--- src/rtl/ix_scoreboard_pkg.sv ---
// ============================================================================
//  Module      : ix_scoreboard_pkg
//  Description : Shared constants, types and field helpers for the issue-stage
//                register scoreboard.
//  Revision    : 1.0 - initial release
// ============================================================================
`default_nettype none

// k-th register-index field of a packed vector of 5-bit indices
`define IX_FIELD(vec, k) vec[(k)*REG_IDX_W +: REG_IDX_W]

package ix_scoreboard_pkg;

    localparam int NREG_DEFAULT = 32;
    localparam int REG_IDX_W    = 5;

    typedef logic [REG_IDX_W-1:0] reg_idx_t;

    // Width needed to hold a count in the range 0..n
    function automatic int count_width(input int n);
        return (n < 1) ? 1 : $clog2(n + 1);
    endfunction

endpackage

`default_nettype wire

--- src/rtl/ix_sb_popcnt.sv ---
// ============================================================================
//  Module      : ix_sb_popcnt
//  Description : Counts how many writeback ports retire a write to one
//                specific architectural register this cycle.
//  Revision    : 1.0 - initial release
// ============================================================================
`default_nettype none

module ix_sb_popcnt
    import ix_scoreboard_pkg::*;
#(
    parameter int NWB    = 2,
    parameter int REG_ID = 1,
    parameter int OUT_W  = 2
) (
    input  logic [NWB-1:0]           wb_valid,
    input  logic [NWB*REG_IDX_W-1:0] wb_dst,
    output logic [OUT_W-1:0]         match_cnt
);

    localparam reg_idx_t c_reg_id = REG_IDX_W'(REG_ID);

    always_comb begin
        match_cnt = '0;
        for (int k = 0; k < NWB; k++) begin
            if (wb_valid[k] && (`IX_FIELD(wb_dst, k) == c_reg_id)) begin
                match_cnt = match_cnt + OUT_W'(1);
            end
        end
    end

endmodule

`default_nettype wire

--- src/rtl/ix_scoreboard.sv ---
// ============================================================================
//  Module      : ix_scoreboard
//  Description : Per-register pending-write counters for the issue stage with
//                source-busy queries, issue back-pressure and idle/barrier flag.
//  Revision    : 1.0 - initial release
// ============================================================================
`default_nettype none

module ix_scoreboard
    import ix_scoreboard_pkg::*;
#(
    parameter int NREG      = NREG_DEFAULT,
    parameter int NRS       = 2,
    parameter int NWB       = 2,
    parameter int CNT_W     = 2,
    parameter int WB_BYPASS = 1
) (
    input  logic                     clk,
    input  logic                     rst,
    input  logic                     iss_valid,
    input  logic                     iss_wb_en,
    input  logic [REG_IDX_W-1:0]     iss_rd,
    output logic                     iss_block,
    input  logic [NWB-1:0]           wb_valid,
    input  logic [NWB*REG_IDX_W-1:0] wb_dst,
    input  logic [NRS*REG_IDX_W-1:0] rs_idx,
    output logic [NRS-1:0]           rs_busy,
    output logic                     sb_idle,
    output logic                     sb_err
);

    localparam int               c_dec_w   = count_width(NWB);
    localparam int               c_sum_w   = CNT_W + c_dec_w;
    localparam logic [CNT_W-1:0] c_cnt_max = '1;

    logic [CNT_W-1:0]   r_cnt    [NREG];
    logic [CNT_W-1:0]   w_next   [NREG];
    logic [c_dec_w-1:0] w_dec    [NREG];
    logic [NREG-1:0]    w_uflow;
    logic [CNT_W-1:0]   w_iss_cnt;
    logic               w_iss_block;
    logic               w_next_zero;
    logic               r_idle;
    logic               r_err;

    // Saturation check uses the current count only; crediting same-cycle
    // retires here would close a combinational path from wb into issue.
    always_comb begin
        w_iss_cnt = '0;
        for (int r = 0; r < NREG; r++) begin
            if (iss_rd == REG_IDX_W'(r)) begin
                w_iss_cnt = r_cnt[r];
            end
        end
    end

    assign w_iss_block = iss_valid && iss_wb_en && (iss_rd != '0) &&
                         (w_iss_cnt == c_cnt_max);
    assign iss_block   = w_iss_block;

    // x0 is never tracked
    assign w_dec[0]   = '0;
    assign w_next[0]  = '0;
    assign w_uflow[0] = 1'b0;

    generate
        for (genvar gi = 1; gi < NREG; gi++) begin : g_reg
            logic               w_inc;
            logic [c_sum_w-1:0] w_avail;

            ix_sb_popcnt #(
                .NWB    (NWB),
                .REG_ID (gi),
                .OUT_W  (c_dec_w)
            ) u_popcnt (
                .wb_valid  (wb_valid),
                .wb_dst    (wb_dst),
                .match_cnt (w_dec[gi])
            );

            assign w_inc       = iss_valid && iss_wb_en && !w_iss_block &&
                                 (iss_rd == REG_IDX_W'(gi));
            assign w_avail     = c_sum_w'(r_cnt[gi]) + c_sum_w'(w_inc);
            assign w_uflow[gi] = c_sum_w'(w_dec[gi]) > w_avail;
            assign w_next[gi]  = w_uflow[gi] ? '0
                                 : CNT_W'(w_avail - c_sum_w'(w_dec[gi]));
        end
    endgenerate

    generate
        for (genvar gk = 0; gk < NRS; gk++) begin : g_rs
            logic [REG_IDX_W-1:0] w_q_idx;
            logic [CNT_W-1:0]     w_q_cnt;
            logic [c_dec_w-1:0]   w_q_dec;
            logic                 w_q_retiring;

            assign w_q_idx = `IX_FIELD(rs_idx, gk);

            always_comb begin
                w_q_cnt = '0;
                w_q_dec = '0;
                for (int r = 0; r < NREG; r++) begin
                    if (w_q_idx == REG_IDX_W'(r)) begin
                        w_q_cnt = r_cnt[r];
                        w_q_dec = w_dec[r];
                    end
                end
            end

            // Last pending write retiring now: data is forwarded from the wb bus
            assign w_q_retiring = (WB_BYPASS != 0) &&
                                  (c_sum_w'(w_q_dec) >= c_sum_w'(w_q_cnt));
            assign rs_busy[gk]  = (w_q_idx != '0) && (w_q_cnt != '0) &&
                                  !w_q_retiring;
        end
    endgenerate

    always_comb begin
        w_next_zero = 1'b1;
        for (int r = 0; r < NREG; r++) begin
            if (w_next[r] != '0) begin
                w_next_zero = 1'b0;
            end
        end
    end

    always_ff @(posedge clk) begin
        if (rst) begin
            for (int r = 0; r < NREG; r++) begin
                r_cnt[r] <= '0;
            end
            r_idle <= 1'b1;
            r_err  <= 1'b0;
        end else begin
            for (int r = 0; r < NREG; r++) begin
                r_cnt[r] <= w_next[r];
            end
            r_idle <= w_next_zero;
            r_err  <= r_err || (|w_uflow) || w_iss_block;
        end
    end

    assign sb_idle = r_idle;
    assign sb_err  = r_err;

endmodule

`default_nettype wire

--- config.mk ---
export PLATFORM = asap7
export DESIGN_NAME = ix_scoreboard
export DESIGN_NICKNAME = d
export VERILOG_FILES = /design/src/rtl/ix_scoreboard_pkg.sv /design/src/rtl/ix_sb_popcnt.sv /design/src/rtl/ix_scoreboard.sv
export SDC_FILE = /design/constraint.sdc
export NUM_CORES = 1
export LEC_CHECK = 0
export ABC_CLOCK_PERIOD_IN_PS = 2070
export BUFFER_PORTS_ARGS = -buffer_cell BUFx4_ASAP7_75t_R
export CAP_MARGIN = 20
export CORE_MARGIN = 0.75
export CORE_UTILIZATION = 60
export CORNER = WC
export DETAILED_ROUTE_END_ITERATION = 10
export GPL_ROUTABILITY_DRIVEN = 0
export PLACE_DENSITY = 0.76
export SETUP_SLACK_MARGIN = 50.0
export SLEW_MARGIN = 20
export SYNTH_ARGS = -nofsm -noshare
export SYNTH_HDL_FRONTEND = slang
export SYNTH_HIERARCHICAL = 1
export SYNTH_MINIMUM_KEEP_SIZE = 0
export SYNTH_SLANG_ARGS = --single-unit
--- constraint.sdc ---
# times in ps, capacitances in fF
create_clock -name clk -period 2070 [get_ports clk]
set_input_delay 517.5 -clock clk [delete_from_list [all_inputs] [get_ports clk]]
set_output_delay 517.5 -clock clk [all_outputs]
set_load 1 [all_outputs]
# == Word-level counts from Yosys, hierarchy flattened ==
# Memory sizes are Yosys's and may differ from the RTL's.
# Index checks and enable logic that the tools add are counted.
# word_totals
elab_cells,780
reg_bits,2
inputBits,31
ramBits,64
out_inout_bits,5
n_memories,1
# classes
addsub,93
mux,317
magnitude_cmp,33
n_bitwise,32
reduce_logical,146
n_eq_ne,156
# mem_list
memory,words,word_bits,rd,rd_ports_with_merged_regs,wr,line,text
r_cnt,32,2,32,0,32,ix_scoreboard.sv:36,logic [CNT_W-1:0] r_cnt [NREG];
# op_table
op,count
2-bit two-way mux,252
5-bit equality test (second input constant),80
5-bit by 4-bit equality test with 1-bit output (second input constant),40
1-bit logical AND,101
5-bit by 3-bit equality test with 1-bit output (second input constant),20
2-bit by 1-bit adder with 3-bit output,31
2-bit by 3-bit > comparator with 1-bit output,31
2-bit nonzero test,33
1-bit two-way mux,65
1-bit by 1-bit adder with 2-bit output (second input constant),31
2-bit subtractor,31
5-bit by 2-bit equality test with 1-bit output (second input constant),10
1-bit OR,32
31-bit OR reduction,1
5-bit by 1-bit equality test with 1-bit output (second input constant),5
5-bit zero test,3
5-bit nonzero test,3
2-bit >= comparator,2
1-bit zero test,3
2-bit equality test (second input constant),1
1-bit logical OR,2

# == Depth between registers and ports, before layout ==
# logic_depth
word_depth,73
mapped_depth,16
mapped_depth_nobuf,14

# == Hierarchy ==
# Netlist, hierarchy kept.
# by_module_without_submodules
module,area_per_inst_um2,seq_area_each_um2,n_inst,cells_per_inst
ix_scoreboard,147.652,18.662,1,1395
ix_sb_popcnt (g_reg[10].u_popcnt ...),0.758,0.000,11,8
ix_sb_popcnt (g_reg[11].u_popcnt ...),0.991,0.000,8,8
ix_sb_popcnt (g_reg[16].u_popcnt ...),0.846,0.000,5,10
ix_sb_popcnt (g_reg[23].u_popcnt ...),1.050,0.000,4,8
ix_sb_popcnt (g_reg[19].u_popcnt ...),0.671,0.000,3,6

# == Worst setup path before layout ==
# No wires, ideal clock.
# synth_path
path_kind,in2out
startpoint,in wb_dst[9]
endpoint,out rs_busy[0]
t_required_ps,1552.5
path_stages,15
path_buffers,1
arrival_ps,1137.8
slack_ps,414.7
cell_sequence,NOR2x1 AND5x1 XOR2x1 BUFx2 AND4x1 OR4x1 OA21x2 OR4x1 OA211x2 OR3x1 OA211x2 OA222x2 OR3x1 MAJx2 NAND2x1
# synth_lines
element,line,text
from (decl),ix_scoreboard.sv:25,"input logic [NWB*REG_IDX_W-1:0] wb_dst,"
to (decl),ix_scoreboard.sv:27,"output logic [NRS-1:0] rs_busy,"

==> out/qor.txt <==
Pre-Repair DR Iteration Count - 5
Avg Inst Size Synth - 0.106 µm²
Worst EP arrival - 1297 ps
maximum clock frequency - 551 MHz
startpoint types - primary input
pin count of the biggest net entering global routing - 50
per-cell routed wire length - 3.47 µm
number of flip-flops and latches in the synthesized netlist - 64
die span in x - 18.5 µm
post-detailed-route via-to-cell ratio - 10.4
final count of hold timing violations - 0
Layout area overhead - -0.284%
share of the clock period used by the worst path after layout - 87.6%
detailed router's first-iteration violation count - 1037
Setup WS pre-CTS - 268 ps
xor-xnor portion of the synthesized cell area - 5.32%
clock skew after layout - 8.13 ps
number of standard cells after synthesis - 1647
CTS H-tree depth - 3
Max rail drop VDD - 228 µV
library cells used by synthesis - 48
area of the die - 344 µm²
highest-count cells in the layout ignoring fill and taps - 155 x INVx1_ASAP7_75t_R, 142 x OR3x1_ASAP7_75t_R, 128 x NOR2x1_ASAP7_75t_R
cts bufs inserted - 9
leakage power summed over all cells - 2470 nW
net switching power of the design - 0.0000265 W
part of the Yosys area used for sequential elements - 10.7%
switch share - 33.9%
Initial Util - 61.2%
leading cell type in the layout, fill and taps excluded - INVx1_ASAP7_75t_R
share of async-settable or async-resettable flops after synthesis - 0%
required time of the critical path - 1553 ps
slew at the pin with the worst max-slew slack - 242 ps
Setup Crit Path Kind - primary input to primary output
endpoint type of the worst setup path - primary output
TritonCTS sink count - 64
# setup viols final - 0
combined global-route utilization of all metal layers - 19.9%
number of nets with antenna violations after detailed routing - 0
placeable core region - 285 µm²
kind of path behind the tightest hold check - flop to flop
source of the worst hold timing path - r_cnt[0][18]
global-route wire length before repair - 8.36 mm
total congestion overflow after global routing - 0
Net count, final - 1603
share of the synthesized area in compound gates (AO/OA/AOI/OAI) - 25.0%
proportion of power drawn by the clock network - 30.1%
final worst-path setup slack - 256 ps
filler instances - 1627
min Tclk post-route - 1814 ps
max_slew headroom - 24.5%
Adder-Cell Fraction of Synth Area - 0.677%
via count of the first global-routing pass - 14100
dominant combinational cell family by area after synthesis - simple AND/OR/NAND/NOR gates
setup repair after global routing missed its margin - no
Clock Latency Late Sink - 100 ps
Total Negative Setup Slacks - 0 ps
most common flop cell mapped by yosys - DFFHQNx1_ASAP7_75t_R
number of warnings reported in the yosys synthesis log - 63
number of I/O port buffers - 35
area share of the leading cell type in the synthesized netlist - 10.7%
reg-to-reg startpoint - r_cnt[1][0]
Logic pwr share - 31.8%
number of buffers between clock root and the deepest sink - 2
fraction of layout instances using a drive strength above 1 - 30.2%
Ports - 36
Post-CTS Setup Inserts - 0
fraction of the mapped netlist area in simple logic gates - 48.5%
die outline height - 18.5 µm
DR DRC count - 0
hold-fix buffers at CTS - 0
M2 wire length - 1.59 mm
area of the mapped netlist - 174 µm²
Clock Pin Slew Worst Setup and Hold Paths - 36 ps
Final Slew Violations - 0
M4 WL post-DR - 1.24 mm
pwr dens - 449 mW/mm²
post-cts gate resize count - 0
sequential share of power - 38.1%
HPWL after detailed placement - 4.47 mm
syn nets - 1678
internal portion of total power - 0.0000492 W
Std-Cell Rows - 62
cell taking the most area after synthesis - DFFHQNx1_ASAP7_75t_R
library cell used as clock root buffer - BUFx4_ASAP7_75t_R
max-capacitance violation count - 0
routed via count - 17600
Routed M3 length - 2.66 mm
Finished Core Util - 61.1%
outcome - complete, no violations
cell types occupying the most area after synthesis - DFFHQNx1_ASAP7_75t_R 11%, OR3x1_ASAP7_75t_R 7.1%, NOR2x1_ASAP7_75t_R 6.4%
clock tree from TritonCTS - done
n_diodes - 0
Post-Route WL - 5.90 mm
launch point of the critical path - wb_dst[7]
highest fanout seen on the critical path - 31
-- cell usage after synthesis, types with 6 or more instances --
master,count
INVx1_ASAP7_75t_R,155
OR3x1_ASAP7_75t_R,142
NOR2x1_ASAP7_75t_R,128
BUFx2_ASAP7_75t_R,106
AND2x2_ASAP7_75t_R,94
AND3x1_ASAP7_75t_R,92
OR4x1_ASAP7_75t_R,74
AO21x1_ASAP7_75t_R,73
NAND2x1_ASAP7_75t_R,73
OA21x2_ASAP7_75t_R,71
DFFHQNx1_ASAP7_75t_R,64
OA211x2_ASAP7_75t_R,63
AND5x1_ASAP7_75t_R,62
AND4x1_ASAP7_75t_R,52
OR2x2_ASAP7_75t_R,52
AO32x1_ASAP7_75t_R,49
OR5x1_ASAP7_75t_R,42
OA33x2_ASAP7_75t_R,35
XOR2x1_ASAP7_75t_R,31
XNOR2x2_ASAP7_75t_R,18
AO221x1_ASAP7_75t_R,16
AND5x2_ASAP7_75t_R,13
AOI21x1_ASAP7_75t_R,13
AND2x4_ASAP7_75t_R,12
AO33x2_ASAP7_75t_R,12
AO22x1_ASAP7_75t_R,10
BUFx3_ASAP7_75t_R,10
OAI21x1_ASAP7_75t_R,10
MAJx2_ASAP7_75t_R,9
AND3x2_ASAP7_75t_R,8
OA22x2_ASAP7_75t_R,8
BUFx6f_ASAP7_75t_R,7
NAND3x1_ASAP7_75t_R,6
XOR2x2_ASAP7_75t_R,6
-- sequential cells by signal, summed over array words and instances (netlist names) --
signal   count
sb_idle      1
sb_err       1
r_cnt       62
-- layer usage --
metal	track usage, %	up-vias	part of all wire [%]
M1	-	6072	-
M3	38.4	2247	45
M4	9.32	378	21
M5	6.95	45	6.1
M6	0.554	2	0.86
M2	42.5	8878	27
M7	0	-	0.017
-- metrics by stage --
step | instance area [µm²] | power (W) | instances | hold slack, ps
floorplan | 174 | 0.0000492 | 1647 | 116
global placement | 172 | 0.0000548 | 1685 | 144
detailed placement | 172 | 0.0000550 | 1685 | 143
CTS | 174 | 0.0000771 | 1701 | 143
global route | 174 | 0.0000793 | 1701 | 149
finish | 174 | 0.0000781 | 1701 | 147
-- worst max-delay path: stages --
cell and delay (ps):
BUFx4_ASAP7_75t_R 70, NOR2x1_ASAP7_75t_R 24, AND5x1_ASAP7_75t_R 74, XOR2x1_ASAP7_75t_R 52, AND4x1_ASAP7_75t_R 38, OR4x1_ASAP7_75t_R 57, OA21x2_ASAP7_75t_R 28, OR4x1_ASAP7_75t_R 57
OA211x2_ASAP7_75t_R 54, OR3x1_ASAP7_75t_R 45, OA211x2_ASAP7_75t_R 57, OA222x2_ASAP7_75t_R 48, OR3x1_ASAP7_75t_R 49, MAJx2_ASAP7_75t_R 47, NAND2x1_ASAP7_75t_R 28, BUFx4_ASAP7_75t_R 43
-- logic make-up after synthesis --
kind of cell / count (synthesis)
AOI/OAI and AO/OA: 373
xor gates and xnor gates: 55
adders and majority gates: 9
buffers and inverters: 287
DFF: 64
and+or+nand+nor: 859
-- path summary, 6_finish.rpt --
check / endpoint / cells past startpoint / slack [ps]
worst min register to register: r_cnt[0][19] / 1 / 147
worst max-delay path: rs_busy[0] / 16 / 256
worst max register to register: sb_idle / 13 / 1054
worst min-delay path: r_cnt[0][19] / 1 / 147
-- area by class of cell --
cell class / instances / area, µm² / area share [%]
clock buffer: 15 / 1.75 / 1.01
sequential: 64 / 18.7 / 10.7
multi-input combinational: 1296 / 139 / 79.7
timing repair buffer: 38 / 3.81 / 2.19
clock inverter: 1 / 0.0729 / 0.0419
inverter: 163 / 7.42 / 4.27
tap: 124 / 3.62 / 2.08
-- power groups by stage --
| stage | Sequential (W) | Combinational, W | Clock (W) |
|---|---|---|---|
| after floorplan | 0.0000306 | 0.0000186 | 0 |
| after global placement | 0.0000309 | 0.0000239 | 0 |
| after detailed placement | 0.0000309 | 0.0000241 | 0 |
| after CTS | 0.0000297 | 0.0000242 | 0.0000232 |
| after global routing | 0.0000297 | 0.0000253 | 0.0000243 |
| final | 0.0000297 | 0.0000249 | 0.0000235 |
Power figures use the tool's default switching activity.
